**config.mk**
```make
export PLATFORM = asap7
export DESIGN_NAME = ext_interrupt_gateway
export DESIGN_NICKNAME = d
export VERILOG_FILES = /design/src/rtl/ext_interrupt_gateway.sv
export SDC_FILE = /design/constraint.sdc
export NUM_CORES = 1
export LEC_CHECK = 0
export ABC_CLOCK_PERIOD_IN_PS = 200
export BUFFER_PORTS_ARGS = -buffer_cell BUFx2_ASAP7_75t_R
export CAP_MARGIN = 10
export CORE_ASPECT_RATIO = 0.5
export CORE_MARGIN = 3
export CORE_UTILIZATION = 55
export CORNER = BC
export DETAILED_ROUTE_END_ITERATION = 16
export PLACE_DENSITY = 0.88
export SLEW_MARGIN = 20
export SYNTH_ARGS = -nofsm -noshare
export SYNTH_HDL_FRONTEND = slang
export SYNTH_SLANG_ARGS = --single-unit
```
**constraint.sdc**
```tcl
# times in ps, capacitances in fF
create_clock -name clk -period 200 [get_ports clk]
set_clock_uncertainty 15 [all_clocks]
set_input_delay 30 -clock clk [delete_from_list [all_inputs] [get_ports clk]]
set_output_delay 30 -clock clk [all_outputs]
set_load 3 [all_outputs]
```
**src/rtl/ext_interrupt_gateway.sv**
```systemverilog
// ---------------------------------------------------------------------------
// ExtInterruptGateway: upstream feeder of the machine external interrupt.
// Synchronises SRC_NUM raw interrupt lines, gates each one as edge or level,
// arbitrates by fixed priority (lowest index wins, ID = index+1) and raises a
// single registered request towards interrupt_interface. An ack claims the
// selected source and marks it in service. It stays masked until software
// completes it.
//
// Ports
//   clk                        core clock
//   rst                        asynchronous active-high reset
//   all_extint_src             raw external lines (async to clk)
//   all_extint_enable          per-source enable
//   all_extint_edge_mode       1 = rising-edge source, 0 = level source
//   all_extint_complete_valid  completion strobe from software
//   all_extint_complete_id     ID being completed
//   intif_all_int_ext_ack      1-cycle ack from interrupt_interface
//   extint_intif_int_ext_req   registered external request
//   extint_all_claim_id        ID of the most recently acked source
//   extint_all_pending         pending register
//   extint_all_in_service      in-service register
// ---------------------------------------------------------------------------
module ext_interrupt_gateway #(
    parameter int SRC_NUM  = 8,
    parameter int ID_WIDTH = 4
) (
    input  logic                clk,
    input  logic                rst,
    input  logic [SRC_NUM-1:0]  all_extint_src,
    input  logic [SRC_NUM-1:0]  all_extint_enable,
    input  logic [SRC_NUM-1:0]  all_extint_edge_mode,
    input  logic                all_extint_complete_valid,
    input  logic [ID_WIDTH-1:0] all_extint_complete_id,
    input  logic                intif_all_int_ext_ack,
    output logic                extint_intif_int_ext_req,
    output logic [ID_WIDTH-1:0] extint_all_claim_id,
    output logic [SRC_NUM-1:0]  extint_all_pending,
    output logic [SRC_NUM-1:0]  extint_all_in_service
);

    typedef enum logic {IDLE, REQ} state_t;

    logic [SRC_NUM-1:0]  s1_q, s2_q, s3_q;
    logic [SRC_NUM-1:0]  pending_q, pending_d;
    logic [SRC_NUM-1:0]  in_service_q, in_service_d;
    logic [SRC_NUM-1:0]  eligible;
    state_t              state_q, state_d;
    logic                req_q, req_d;
    logic [ID_WIDTH-1:0] sel_q, sel_d;
    logic [ID_WIDTH-1:0] claim_q, claim_d;
    logic [ID_WIDTH-1:0] best_id;
    logic                any_eligible;
    logic                sel_eligible;
    logic                ack_take;

    // Two-flop synchroniser per line, plus a third stage for rising-edge detect.
    always_ff @(posedge clk or posedge rst) begin
        if (rst) begin
            s1_q <= '0;
            s2_q <= '0;
            s3_q <= '0;
        end else begin
            s1_q <= all_extint_src;
            s2_q <= s1_q;
            s3_q <= s2_q;
        end
    end

    assign eligible = pending_q & all_extint_enable & ~in_service_q;

    // Fixed priority: scanning downwards lets the lowest eligible index win.
    // The frozen selection is also re-checked for withdrawal while in REQ.
    always_comb begin
        best_id      = '0;
        any_eligible = 1'b0;
        sel_eligible = 1'b0;
        for (int i = SRC_NUM - 1; i >= 0; i--) begin
            if (eligible[i]) begin
                best_id      = ID_WIDTH'(i + 1);
                any_eligible = 1'b1;
            end
            if (sel_q == ID_WIDTH'(i + 1)) begin
                sel_eligible = eligible[i];
            end
        end
    end

    // Request FSM. Selection is frozen while REQ is held, so a higher-priority
    // arrival waits for the next IDLE evaluation. An ack beats a withdrawal.
    always_comb begin
        state_d  = state_q;
        req_d    = req_q;
        sel_d    = sel_q;
        claim_d  = claim_q;
        ack_take = 1'b0;
        case (state_q)
            IDLE: begin
                req_d = 1'b0;
                if (any_eligible) begin
                    state_d = REQ;
                    req_d   = 1'b1;
                    sel_d   = best_id;
                end
            end
            REQ: begin
                if (intif_all_int_ext_ack) begin
                    ack_take = 1'b1;
                    claim_d  = sel_q;
                    state_d  = IDLE;
                    req_d    = 1'b0;
                end else if (!sel_eligible) begin
                    state_d = IDLE;
                    req_d   = 1'b0;
                end
            end
            default: begin
                state_d = IDLE;
                req_d   = 1'b0;
            end
        endcase
    end

    // Pending and in-service update. A new edge beats the claim clear, and a
    // claim beats a completion of the same source in the same cycle.
    always_comb begin
        pending_d    = pending_q;
        in_service_d = in_service_q;
        for (int i = 0; i < SRC_NUM; i++) begin
            logic rise;
            logic claimed;
            logic done;
            rise    = s2_q[i] & ~s3_q[i];
            claimed = ack_take && (sel_q == ID_WIDTH'(i + 1));
            done    = all_extint_complete_valid &&
                      (all_extint_complete_id == ID_WIDTH'(i + 1));
            if (all_extint_edge_mode[i]) begin
                pending_d[i] = rise | (pending_q[i] & ~claimed);
            end else begin
                pending_d[i] = s2_q[i];
            end
            in_service_d[i] = claimed | (in_service_q[i] & ~done);
        end
    end

    always_ff @(posedge clk or posedge rst) begin
        if (rst) begin
            state_q      <= IDLE;
            req_q        <= 1'b0;
            sel_q        <= '0;
            claim_q      <= '0;
            pending_q    <= '0;
            in_service_q <= '0;
        end else begin
            state_q      <= state_d;
            req_q        <= req_d;
            sel_q        <= sel_d;
            claim_q      <= claim_d;
            pending_q    <= pending_d;
            in_service_q <= in_service_d;
        end
    end

    assign extint_intif_int_ext_req = req_q;
    assign extint_all_claim_id      = claim_q;
    assign extint_all_pending       = pending_q;
    assign extint_all_in_service    = in_service_q;

endmodule

```
==> impl_metrics.tcl, run 1 <==
set metrics [dict create \
    crit_family "compound AO/OA/AOI/OAI gates" \
    vias_after_detailed_routing 2743 \
    maxSlewHeadroom 0.708 \
    critical_path.n_buffers_inverters 2 \
    synthDistinctLibCells 28 \
    post_synth_xor_area_fraction 0 \
    placed_cells 361 \
    synth_area_um2 32.1 \
    worstSkewPairLatency_ps 46 \
    synthesis.yosys.warnings 1 \
    initial_utilization 0.583 \
    synth.top_cells.by_area "DFFASRHQNx1 (59%), INVx1 (7.4%), AO32x1 (4.7%)" \
    worst-endpoint-arrival_ps 211 \
    multi_input_area_um2 10.4 \
    core_area_um2 55.1 \
    cellLeakagePower_nw 19.5 \
    crit_chain "INVx1 > BUFx3 > AO32x1 > AOI221x1 > AO21x1 > OAI21x1" \
    fill_cells 244 \
    grt_pass1_wl_mm 1.27 \
    grt_start_max_net_pins 37 \
    drt_pre_antenna_iters 4 \
    io_buffers 52 \
    final_count_of_pins_violating_max_slew 0 \
    critical_path_peak_fanout 8 \
    required_ps 215 \
    fmaxAchievable_ghz 5.10 \
    antenna_cells 0 \
    ys_ff_latch 50 \
    cpMaxStageDelayCell "DFFASRHQNx1" \
    run_status "completed" \
    fin_cells 413 \
    die_y_um 11.4 \
    first_global_vias 2512 \
    dieArea_um2 192 \
    largest_family_of_logic_cells_by_synthesized_area "simple AND/OR/NAND/NOR gates" \
    critical_path_end_type "register" \
    worst-r2r-setup-slack_ps 4 \
    post_synth_and_or_nand_nor_area_fraction 0.164 \
    worstMarginPinSlew_ps 93.4 \
    crit_path_max_incr_delay_ps 57 \
    h-tree-depth 2 \
    hold_class "in2reg" \
    synth-compound-area-share 0.154 \
    hold-worst-slack_ps 2.05 \
    grtUsageTotal 0.0512 \
    grt-ovfl-total 0 \
    drc_violation_total_after_the_first_tritonroute_iteration 72 \
    place_worst_setup_slack_ps 11.8 \
    yosysSeqAreaShare 0.590 \
    ys.flop_type "DFFASRHQNx1" \
    wire_per_inst_um 2.00 \
    fin_crit_sh 0.980 \
    clock-root-buffer "BUFx4" \
    cts_buffers 5 \
    max-clock-path-buffers 2 \
    place.detailed.hpwl_um 614 \
    synth.top_cell.area_share 0.590 \
    area.sequential_um2 19.0 \
    startpoint_type "register" \
    drv.max_cap_violation_count 0 \
    totalWireLength_um 828 \
    setup_repair_after_global_routing_missed_its_margin "false" \
    power.total_mw 1.38 \
    tritoncts "built" \
    synth_top_cell_by_area "DFFASRHQNx1" \
    drc 0 \
    fin_ws_ps 4.00 \
    synthAdderAreaFrac 0 \
    totalNegativeSetupSlack_ps 0 \
    io-pin-count 53 \
    criticalPathCategory "reg2reg" \
    max-vdd-ir-drop_v 0.0175 \
    syn-mean-instance-area_um2 0.152 \
    route.antenna.remaining_nets 0 \
    async_reset_ff_frac 1.00 \
    via_count_normalized_by_instance_count 6.64 \
    hold_viol_final 0 \
    nNetsFinal 406 \
    drive_gt1_frac 0.357 \
    fin_crit_ps 196 \
    post_cts.repair.setup_buffers 0 \
    setup-violations-final 0 \
    gpl.final_weighted_congestion 0.614 \
    fp.dieW_um 16.8 \
    cts_num_sinks 50 \
    cts.clk_slew.worst_paths_ps 24 \
    placement_row_count 19 \
    power.density_nw_per_um2 31100 \
    netlist_instances 212 \
    syn2layout_area_growth_pct 38.3 \
]
==> final cells by class <==
cell class,count,area share
clock inverters,1,0.00230
inverters,58,0.0590
flip-flops and latches,50,0.426
well taps,38,0.0249
repair buffers,110,0.186
clock buffers,7,0.0184
multi-input cells,99,0.234
tie cells,50,0.0492
==> where the power goes <==
part | internal, mW | total [mW] | switching (mW) | leakage (nW)
Clock | 0.105 | 0.227 | 0.122 | 0.734
Sequential | 0.447 | 0.505 | 0.0580 | 5.92
Combinational | 0.286 | 0.653 | 0.367 | 12.9
==> path summary, 6_finish.rpt <==
path / startpoint / to / cells after the start
max: sel_q[2] / extint_intif_int_ext_req / 6
min: all_extint_src[0] / s1_q[0] / 4
max reg2reg: sel_q[2] / extint_intif_int_ext_req / 6
min reg2reg: s1_q[0] / s2_q[0] / 1
max in group asynchronous: rst / extint_all_claim_id[0] / 5
min in group asynchronous: rst / s1_q[1] / 5
==> flip-flops by register name, summed over array words and instances (netlist names) <==
register,cells
s1_q,8
extint_intif_int_ext_req,1
sel_q,4
s2_q,8
s3_q,8
extint_all_claim_id,4
state_q,1
extint_all_in_service,8
extint_all_pending,8
==> per-stage QoR <==
stage,util,cell area (µm²)
after floorplan,-,34.3
after global placement,0.728,40.2
after detailed placement,0.728,40.2
after CTS,0.803,44.3
after global routing,0.806,44.5
final,0.806,44.5
==> layout by cell type, fill, tap and decap left out <==
cell and n:
TIEHIx1 50, BUFx4 5, AND4x1 3, BUFx12 1, AND2x2 2, AND5x2 1, AO32x1 13, AO33x2 2
OR4x1 6, AND5x1 2, INVx4 1, OAI21x1 6, OR3x1 3, BUFx6f 1, OR3x2 1, AO21x1 11
INVx1 54, NOR2x1 4, AND4x2 1, AOI221x1 1, NAND2x1 15, INVx2 3, OR3x4 1, INVx5 1
OA21x2 3, BUFx3 13, AOI22x1 1, AOI21x1 6, DFFASRHQNx1 50, BUFx2 97, AND3x1 11, OR5x1 5
OA211x2 1
==> what timing repair did <==
action / 4_1_cts / 5_1_grt
hold endpoints to repair: 41 / 0
setup endpoints to repair: 0 / 1
hold buffers: 44 / 0
resized for setup: 0 / 1
==> metal layers <==
layer	GRT usage	wire, µm	vias to the layer above
M2	0.0946	218	1431
M4	0.0339	153	50
M1	-	-	986
M5	0.0201	51	0
M6	0	0	0
M7	0	0	-
M3	0.102	404	276
==> cell usage after synthesis (all sizes together) (2+ instances only) <==
| cell type | n |
|---|---|
| AND3 | 11 |
| INV | 58 |
| OR3 | 5 |
| OR4 | 6 |
| BUF | 4 |
| OR5 | 5 |
| AOI21 | 6 |
| AO33 | 2 |
| NAND2 | 15 |
| AO32 | 13 |
| OAI21 | 6 |
| DFFASRHQN | 50 |
| NOR2 | 4 |
| AND5 | 3 |
| AO21 | 11 |
| OA21 | 3 |
| AND2 | 2 |
| AND4 | 4 |
==> cells by family (layout without fill, tap and decap cells) <==
logic type | after synthesis | count (layout)
compound gates | 44 | 44
buf+inv | 62 | 176
flops | 50 | 50
other cells | 1 | 50
simple gates | 55 | 55
==> worst reg2reg max path: stages (launching register included) <==
cell and delay, ps:
DFFASRHQNx1 57, INVx1 18, BUFx3 21, AO32x1 22, AOI221x1 15, AO21x1 24
OAI21x1 10
Power figures use the tool's default switching activity.
==> run 2: changes to the inputs <==
Settings changed: CELL_PAD_IN_SITES_DETAIL_PLACEMENT set to 0, CELL_PAD_IN_SITES_GLOBAL_PLACEMENT set to 1, CORE_UTILIZATION 55 to 30, HOLD_SLACK_MARGIN set to 8.0, PLACE_DENSITY 0.88 to 0.67.
==> run 2 against run 1 <==
  * Routed wire length is 0.72% higher
  * Core utilization decreased by 36 points
  * First-iteration DRC count fell by 22%
  * Sequential cell count unchanged
  * Global-route usage down 1.4 points
  * Final cell count increased by 7.0%
  * Register-to-register slack better by 2 ps
  * Total power is 3.5% lower
==> impl_metrics.tcl, run 2 (synthesized netlist as in run 1, its figures left out) <==
set metrics [dict create \
    totalWireLength_um 834 \
    hold-path-cell-count 3 \
    h-tree-depth 2 \
    global_route.usage.m3 0.0676 \
    net-switching-power_uw 531 \
    placement_row_count 26 \
    worstMarginPinSlew_ps 85.4 \
    global_route.usage.m4 0.0238 \
    maxSlewHeadroom 0.733 \
    worstSkewPairLatency_ps 44 \
    fp.dieW_um 20.6 \
    cts.clk_slew.worst_paths_ps 22 \
    critical_path_end_type "register" \
    drive_gt1_frac 0.379 \
    fin_crit_ps 194 \
    place_worst_setup_slack_ps 13.1 \
    power.density_nw_per_um2 29300 \
    io-pin-count 53 \
    cellLeakagePower_nw 19.9 \
    post_cts.resized_instances 0 \
    wire_per_inst_um 1.89 \
    run_status "completed" \
    place.detailed.hpwl_um 661 \
    grt.m2_usage 0.0716 \
    grt-ovfl-total 0 \
    drc 0 \
    vias_after_detailed_routing 2646 \
    final_count_of_pins_violating_max_slew 0 \
    gpl.final_weighted_congestion 0.516 \
    drt_pre_antenna_iters 4 \
    nNetsFinal 422 \
    min-delay-start "all_extint_complete_valid" \
    layout.cells.most_common "BUFx2" \
    grt_start_max_net_pins 51 \
    cts_num_sinks 50 \
    tritoncts "built" \
    p_comb_frac 0.474 \
    max-vdd-ir-drop_v 0.00616 \
    reg2reg_from "sel_q[2]" \
    critical_path_peak_fanout 8 \
    drc_violation_total_after_the_first_tritonroute_iteration 56 \
    layout_common_cells "BUFx2 (114), INVx1 (54), DFFASRHQNx1 (50), TIEHIx1 (50), NAND2x1 (15)" \
    initial_utilization 0.314 \
    grtUsageTotal 0.0371 \
    criticalPathCategory "reg2reg" \
    cpMaxStageDelayCell "DFFASRHQNx1" \
    hold_class "in2reg" \
    crit_path_max_incr_delay_ps 57 \
    intPower_uw 805 \
    required_ps 215 \
    cts_buffers 5 \
    via_count_normalized_by_instance_count 5.99 \
    totalNegativeSetupSlack_ps 0 \
    dieArea_um2 275 \
    logic_depth_of_the_worst_register_to_register_path 6 \
    drv.max_cap_violation_count 0 \
    max-clock-path-buffers 2 \
    fin_crit_sh 0.970 \
    worst-endpoint-arrival_ps 209 \
    core_area_um2 102 \
    syn2layout_area_growth_pct 41.9 \
    setup_repair_after_global_routing_missed_its_margin "false" \
    startpoint_type "register" \
    crit_chain "INVx1 > BUFx3 > AND5x1 > AOI21x1 > AO21x1 > OAI21x1" \
    first_global_vias 2560 \
    grt_pass1_wl_mm 1.29 \
    clock_power_share 0.142 \
    fmaxAchievable_ghz 5.15 \
    clock-root-buffer "BUFx4" \
    timing.rr.end "extint_intif_int_ext_req" \
    fin_ws_ps 5.92 \
    antenna_cells 0 \
    sw_share 0.397 \
    route.antenna.remaining_nets 0 \
    setup-violations-final 0 \
    min_to "extint_all_in_service[5]" \
    io_buffers 52 \
    worst-r2r-setup-slack_ps 6 \
    share_seq_of_total_power 0.384 \
    busiest_layer "M2" \
    die_y_um 13.3 \
    hold_viol_final 0 \
]
run 2: routing by layer:
metal | vias up | routed length (µm)
M7 | - | 0
M6 | 0 | 0
M5 | 0 | 61
M4 | 44 | 108
M3 | 153 | 368
M2 | 1432 | 296
M1 | 1017 | -
run 2: cell type report:
cell class              instances  area, µm²
repair buffers                126       9.43
flip-flops and latches         50       19.0
multi-input cells              99       10.2
tie cells                      50       2.19
well taps                      52       1.52
clock buffers                   6      0.583
fillers                       563       56.8
inverters                      58       2.62
clock inverters                 1     0.0875
run 2: how the worst max path moves through the flow:
stage | startpoint | to | slack, ps | cells past startpoint
6_report | sel_q[2] | extint_intif_int_ext_req | 6 | 6
5_1_grt | sel_q[2] | extint_intif_int_ext_req | 1 | 6
4_1_cts | sel_q[2] | extint_intif_int_ext_req | 9 | 6
3_5_place_dp | sel_q[2] | extint_intif_int_ext_req | 13 | 6
3_3_place_gp | extint_all_pending[6] | sel_q[3] | 15 | 5
2_1_floorplan | extint_all_pending[6] | sel_q[0] | 1 | 6
run 2: what timing repair did:
action	CTS	global route
setup buffers	0	0
hold buffers	61	0
endpoints found under the setup margin	0	0
hold endpoints to repair	76	0
run 2: critical path: cells and delay by family (launching register included):
| family | cells | cell delay [ps] |
|---|---|---|
| buffers and inverters | 2 | 35 |
| flip-flops | 1 | 57 |
| AND/OR/NAND/NOR | 1 | 32 |
| AO/OA/AOI/OAI | 3 | 39 |
run 2: stage by stage:
step,instance area [µm²],cells,hold WS [ps],power [mW],util
finish,45.6,442,8.33,1.34,0.445
global route,45.6,442,9.03,1.39,0.445
CTS,45.6,442,8.16,1.35,0.445
detailed placement,40.5,374,16.1,1.13,0.395
global placement,40.5,374,16.0,1.13,0.395
floorplan,34.3,261,5.03,0.936,-
run 2: power groups by stage:
stage / clock network [mW] / logic (mW) / registers (mW)
final: 0.190 / 0.634 / 0.513
after global routing: 0.202 / 0.669 / 0.519
after CTS: 0.193 / 0.640 / 0.513
after detailed placement: 0 / 0.611 / 0.523
after global placement: 0 / 0.606 / 0.520
after floorplan: 0 / 0.427 / 0.509
==> run 3: changes to the inputs <==
--- a/config.mk
+++ b/config.mk
@@ -8,3 +8,2 @@
 export ABC_CLOCK_PERIOD_IN_PS = 200
-export BUFFER_PORTS_ARGS = -buffer_cell BUFx2_ASAP7_75t_R
 export CAP_MARGIN = 10
@@ -17,4 +16,5 @@
 export DETAILED_ROUTE_END_ITERATION = 16
+export DONT_BUFFER_PORTS = 1
 export HOLD_SLACK_MARGIN = 8.0
-export PLACE_DENSITY = 0.67
+export PLACE_DENSITY = 0.61
 export SLEW_MARGIN = 20
==> constraint.sdc (replaced) <==
# times in ps, capacitances in fF
create_clock -name clk -period 200 [get_ports clk]
set_clock_uncertainty 15 [all_clocks]
set_input_delay 10 -clock clk [delete_from_list [all_inputs] [get_ports clk]]
set_output_delay 10 -clock clk [all_outputs]
set_load 3 [all_outputs]
==> run 3 against run 2 <==
  * Worst hold slack better by 0.99 ps
  * Worst setup slack got worse by 1.8 ps
  * Register-to-register slack got worse by 2 ps
  * Non-clock buffer count up 61
  * Sequential cell count stayed put
  * Combinational power is 12% higher
  * Fmax is 0.93% lower
  * Sequential share of layout area is 3.8 points lower
  * Core utilization is 4.5 points higher
  * Critical path depth is 1 higher
  * Clock power is essentially flat
  * Largest cell class unchanged
  * Highest routed layer unchanged
==> impl_metrics.tcl, run 3 (synthesized netlist as in run 1, its figures left out) <==
set metrics [dict create \
    grt-ovfl-total 0 \
    hold-path-cell-count 6 \
    worstMarginPinSlew_ps 167 \
    fin_crit_ps 196 \
    fin_crit_sh 0.980 \
    layout.cells.most_common "BUFx2" \
    tritoncts "built" \
    drc_violation_total_after_the_first_tritonroute_iteration 75 \
    layout_common_cells "BUFx2 (161), INVx1 (54), DFFASRHQNx1 (50), TIEHIx1 (50), BUFx3 (27)" \
    crit_family "compound AO/OA/AOI/OAI gates" \
    final_count_of_pins_violating_max_slew 0 \
    net-switching-power_uw 549 \
    worstSkewPairLatency_ps 44 \
    hold_viol_final 0 \
    maxSlewHeadroom 0.478 \
    max-clock-path-buffers 2 \
    cellLeakagePower_nw 23.3 \
    io_buffers 0 \
    cts_buffers 5 \
    power.density_nw_per_um2 28100 \
    drive_gt1_frac 0.463 \
    grt_pass1_wl_mm 1.31 \
    startpoint_type "register" \
    syn2layout_area_growth_pct 56.2 \
    logic_depth_of_the_worst_register_to_register_path 7 \
    max-vdd-ir-drop_v 0.00699 \
    global_route.usage.m4 0.0256 \
    drt_pre_antenna_iters 4 \
    global_route.usage.m3 0.0657 \
    required_ps 217 \
    hold_class "in2reg" \
    run_status "completed" \
    intPower_uw 862 \
    busiest_layer "M2" \
    h-tree-depth 2 \
    share_seq_of_total_power 0.361 \
    sw_share 0.389 \
    hold-worst-slack_ps 9.32 \
    nNetsFinal 483 \
    cts.clk_slew.worst_paths_ps 20 \
    clock-root-buffer "BUFx4" \
    fp.dieW_um 20.6 \
    worst-endpoint-arrival_ps 213 \
    vias_after_detailed_routing 2910 \
    place.detailed.hpwl_um 654 \
    drv.max_cap_violation_count 0 \
    first_global_vias 2483 \
    gpl.final_weighted_congestion 0.521 \
    setup-violations-final 0 \
    grt.m2_usage 0.0779 \
    initial_utilization 0.314 \
    placement_row_count 26 \
    critical_path_peak_fanout 5 \
    fill_cells 530 \
    core_area_um2 102 \
    crit_chain "BUFx3 > AND4x1 > OA211x2 > BUFx2 > AOI221x1 > AO21x1 > OAI21x1" \
    io-pin-count 53 \
    critical_path.n_buffers_inverters 2 \
    cpMaxStageDelayCell "DFFASRHQNx1" \
    die_y_um 13.3 \
    setup_repair_after_global_routing_missed_its_margin "false" \
    crit_path_max_incr_delay_ps 52 \
    grt_start_max_net_pins 51 \
    criticalPathCategory "reg2reg" \
    route.antenna.remaining_nets 0 \
    totalNegativeSetupSlack_ps 0 \
    critical_path_depth 7 \
    fmaxAchievable_ghz 5.10 \
    dieArea_um2 275 \
    antenna_cells 0 \
    post_cts.resized_instances 0 \
    via_count_normalized_by_instance_count 5.79 \
    grtUsageTotal 0.0380 \
    p_comb_frac 0.504 \
    wire_per_inst_um 1.82 \
    totalWireLength_um 915 \
    drc 0 \
    cts_num_sinks 50 \
    clock_power_share 0.136 \
    critical_path_end_type "register" \
]
-- run 3: cell count changes in the layout (fill, tap and decap cells not counted) --
cell,before,now
BUFx3,12,27
BUFx6f,1,0
BUFx2,114,161
-- run 3: repair_timing --
item	4_1_cts	5_1_grt
endpoints found under the setup margin	0	3
hold buffers	102	58
endpoints found under the hold margin	84	21
setup buffers	0	4
-- run 3: path summary, 6_finish.rpt --
kind                                      start  slack [ps]                        to
max                                    sel_q[2]           4  extint_intif_int_ext_req
min                        all_extint_enable[0]           9                  sel_q[0]
max reg2reg                            sel_q[2]           4  extint_intif_int_ext_req
min reg2reg                             s1_q[7]          16                   s2_q[7]
max in group asynchronous                   rst         114    extint_all_claim_id[2]
min in group asynchronous                   rst          18                   s1_q[6]
-- run 3: layout make-up --
type	count	area (µm²)	area share
clock inverter	1	0.0875	0.00174
multi-input combinational	99	10.2	0.203
tap	52	1.52	0.0302
sequential	50	19.0	0.378
clock buffer	6	0.583	0.0116
tie	50	2.19	0.0436
inverter	58	2.62	0.0523
timing repair buffer	187	14.0	0.279
-- run 3: metal layers --
metal,vias to the layer above,routed length [µm],share of wire
M5,0,54,0.059
M4,38,122,0.13
M2,1569,326,0.36
M3,164,411,0.45
M6,0,0,0
M1,1139,-,-
M7,-,0,0
-- run 3: power by group through the flow --
stage	Combinational, mW	Sequential (mW)	Clock, mW
2_1_floorplan	0.427	0.509	0
3_3_place_gp	0.552	0.521	0
3_5_place_dp	0.555	0.523	0
4_1_cts	0.661	0.513	0.195
5_1_grt	0.747	0.515	0.205
6_report	0.710	0.509	0.191
-- run 3: worst reg2reg max path: cells and delay by family, from the launching register on --
| family | cells | stage delay, ps |
|---|---|---|
| AO/OA/AOI/OAI | 4 | 62 |
| buffers and inverters | 2 | 34 |
| flip-flops | 1 | 52 |
| AND/OR/NAND/NOR | 1 | 22 |
-- run 3: metrics by stage --
stage / utilization / cells / power [mW] / area [µm²] / setup slack [ps]
2_1_floorplan: - / 261 / 0.936 / 34.3 / 1.35
6_report: 0.490 / 503 / 1.41 / 50.2 / 4.09
3_3_place_gp: 0.366 / 332 / 1.07 / 37.5 / 11.4
4_1_cts: 0.446 / 441 / 1.37 / 45.6 / 3.74
5_1_grt: 0.490 / 503 / 1.47 / 50.2 / 0.207
3_5_place_dp: 0.366 / 332 / 1.08 / 37.5 / 9.42
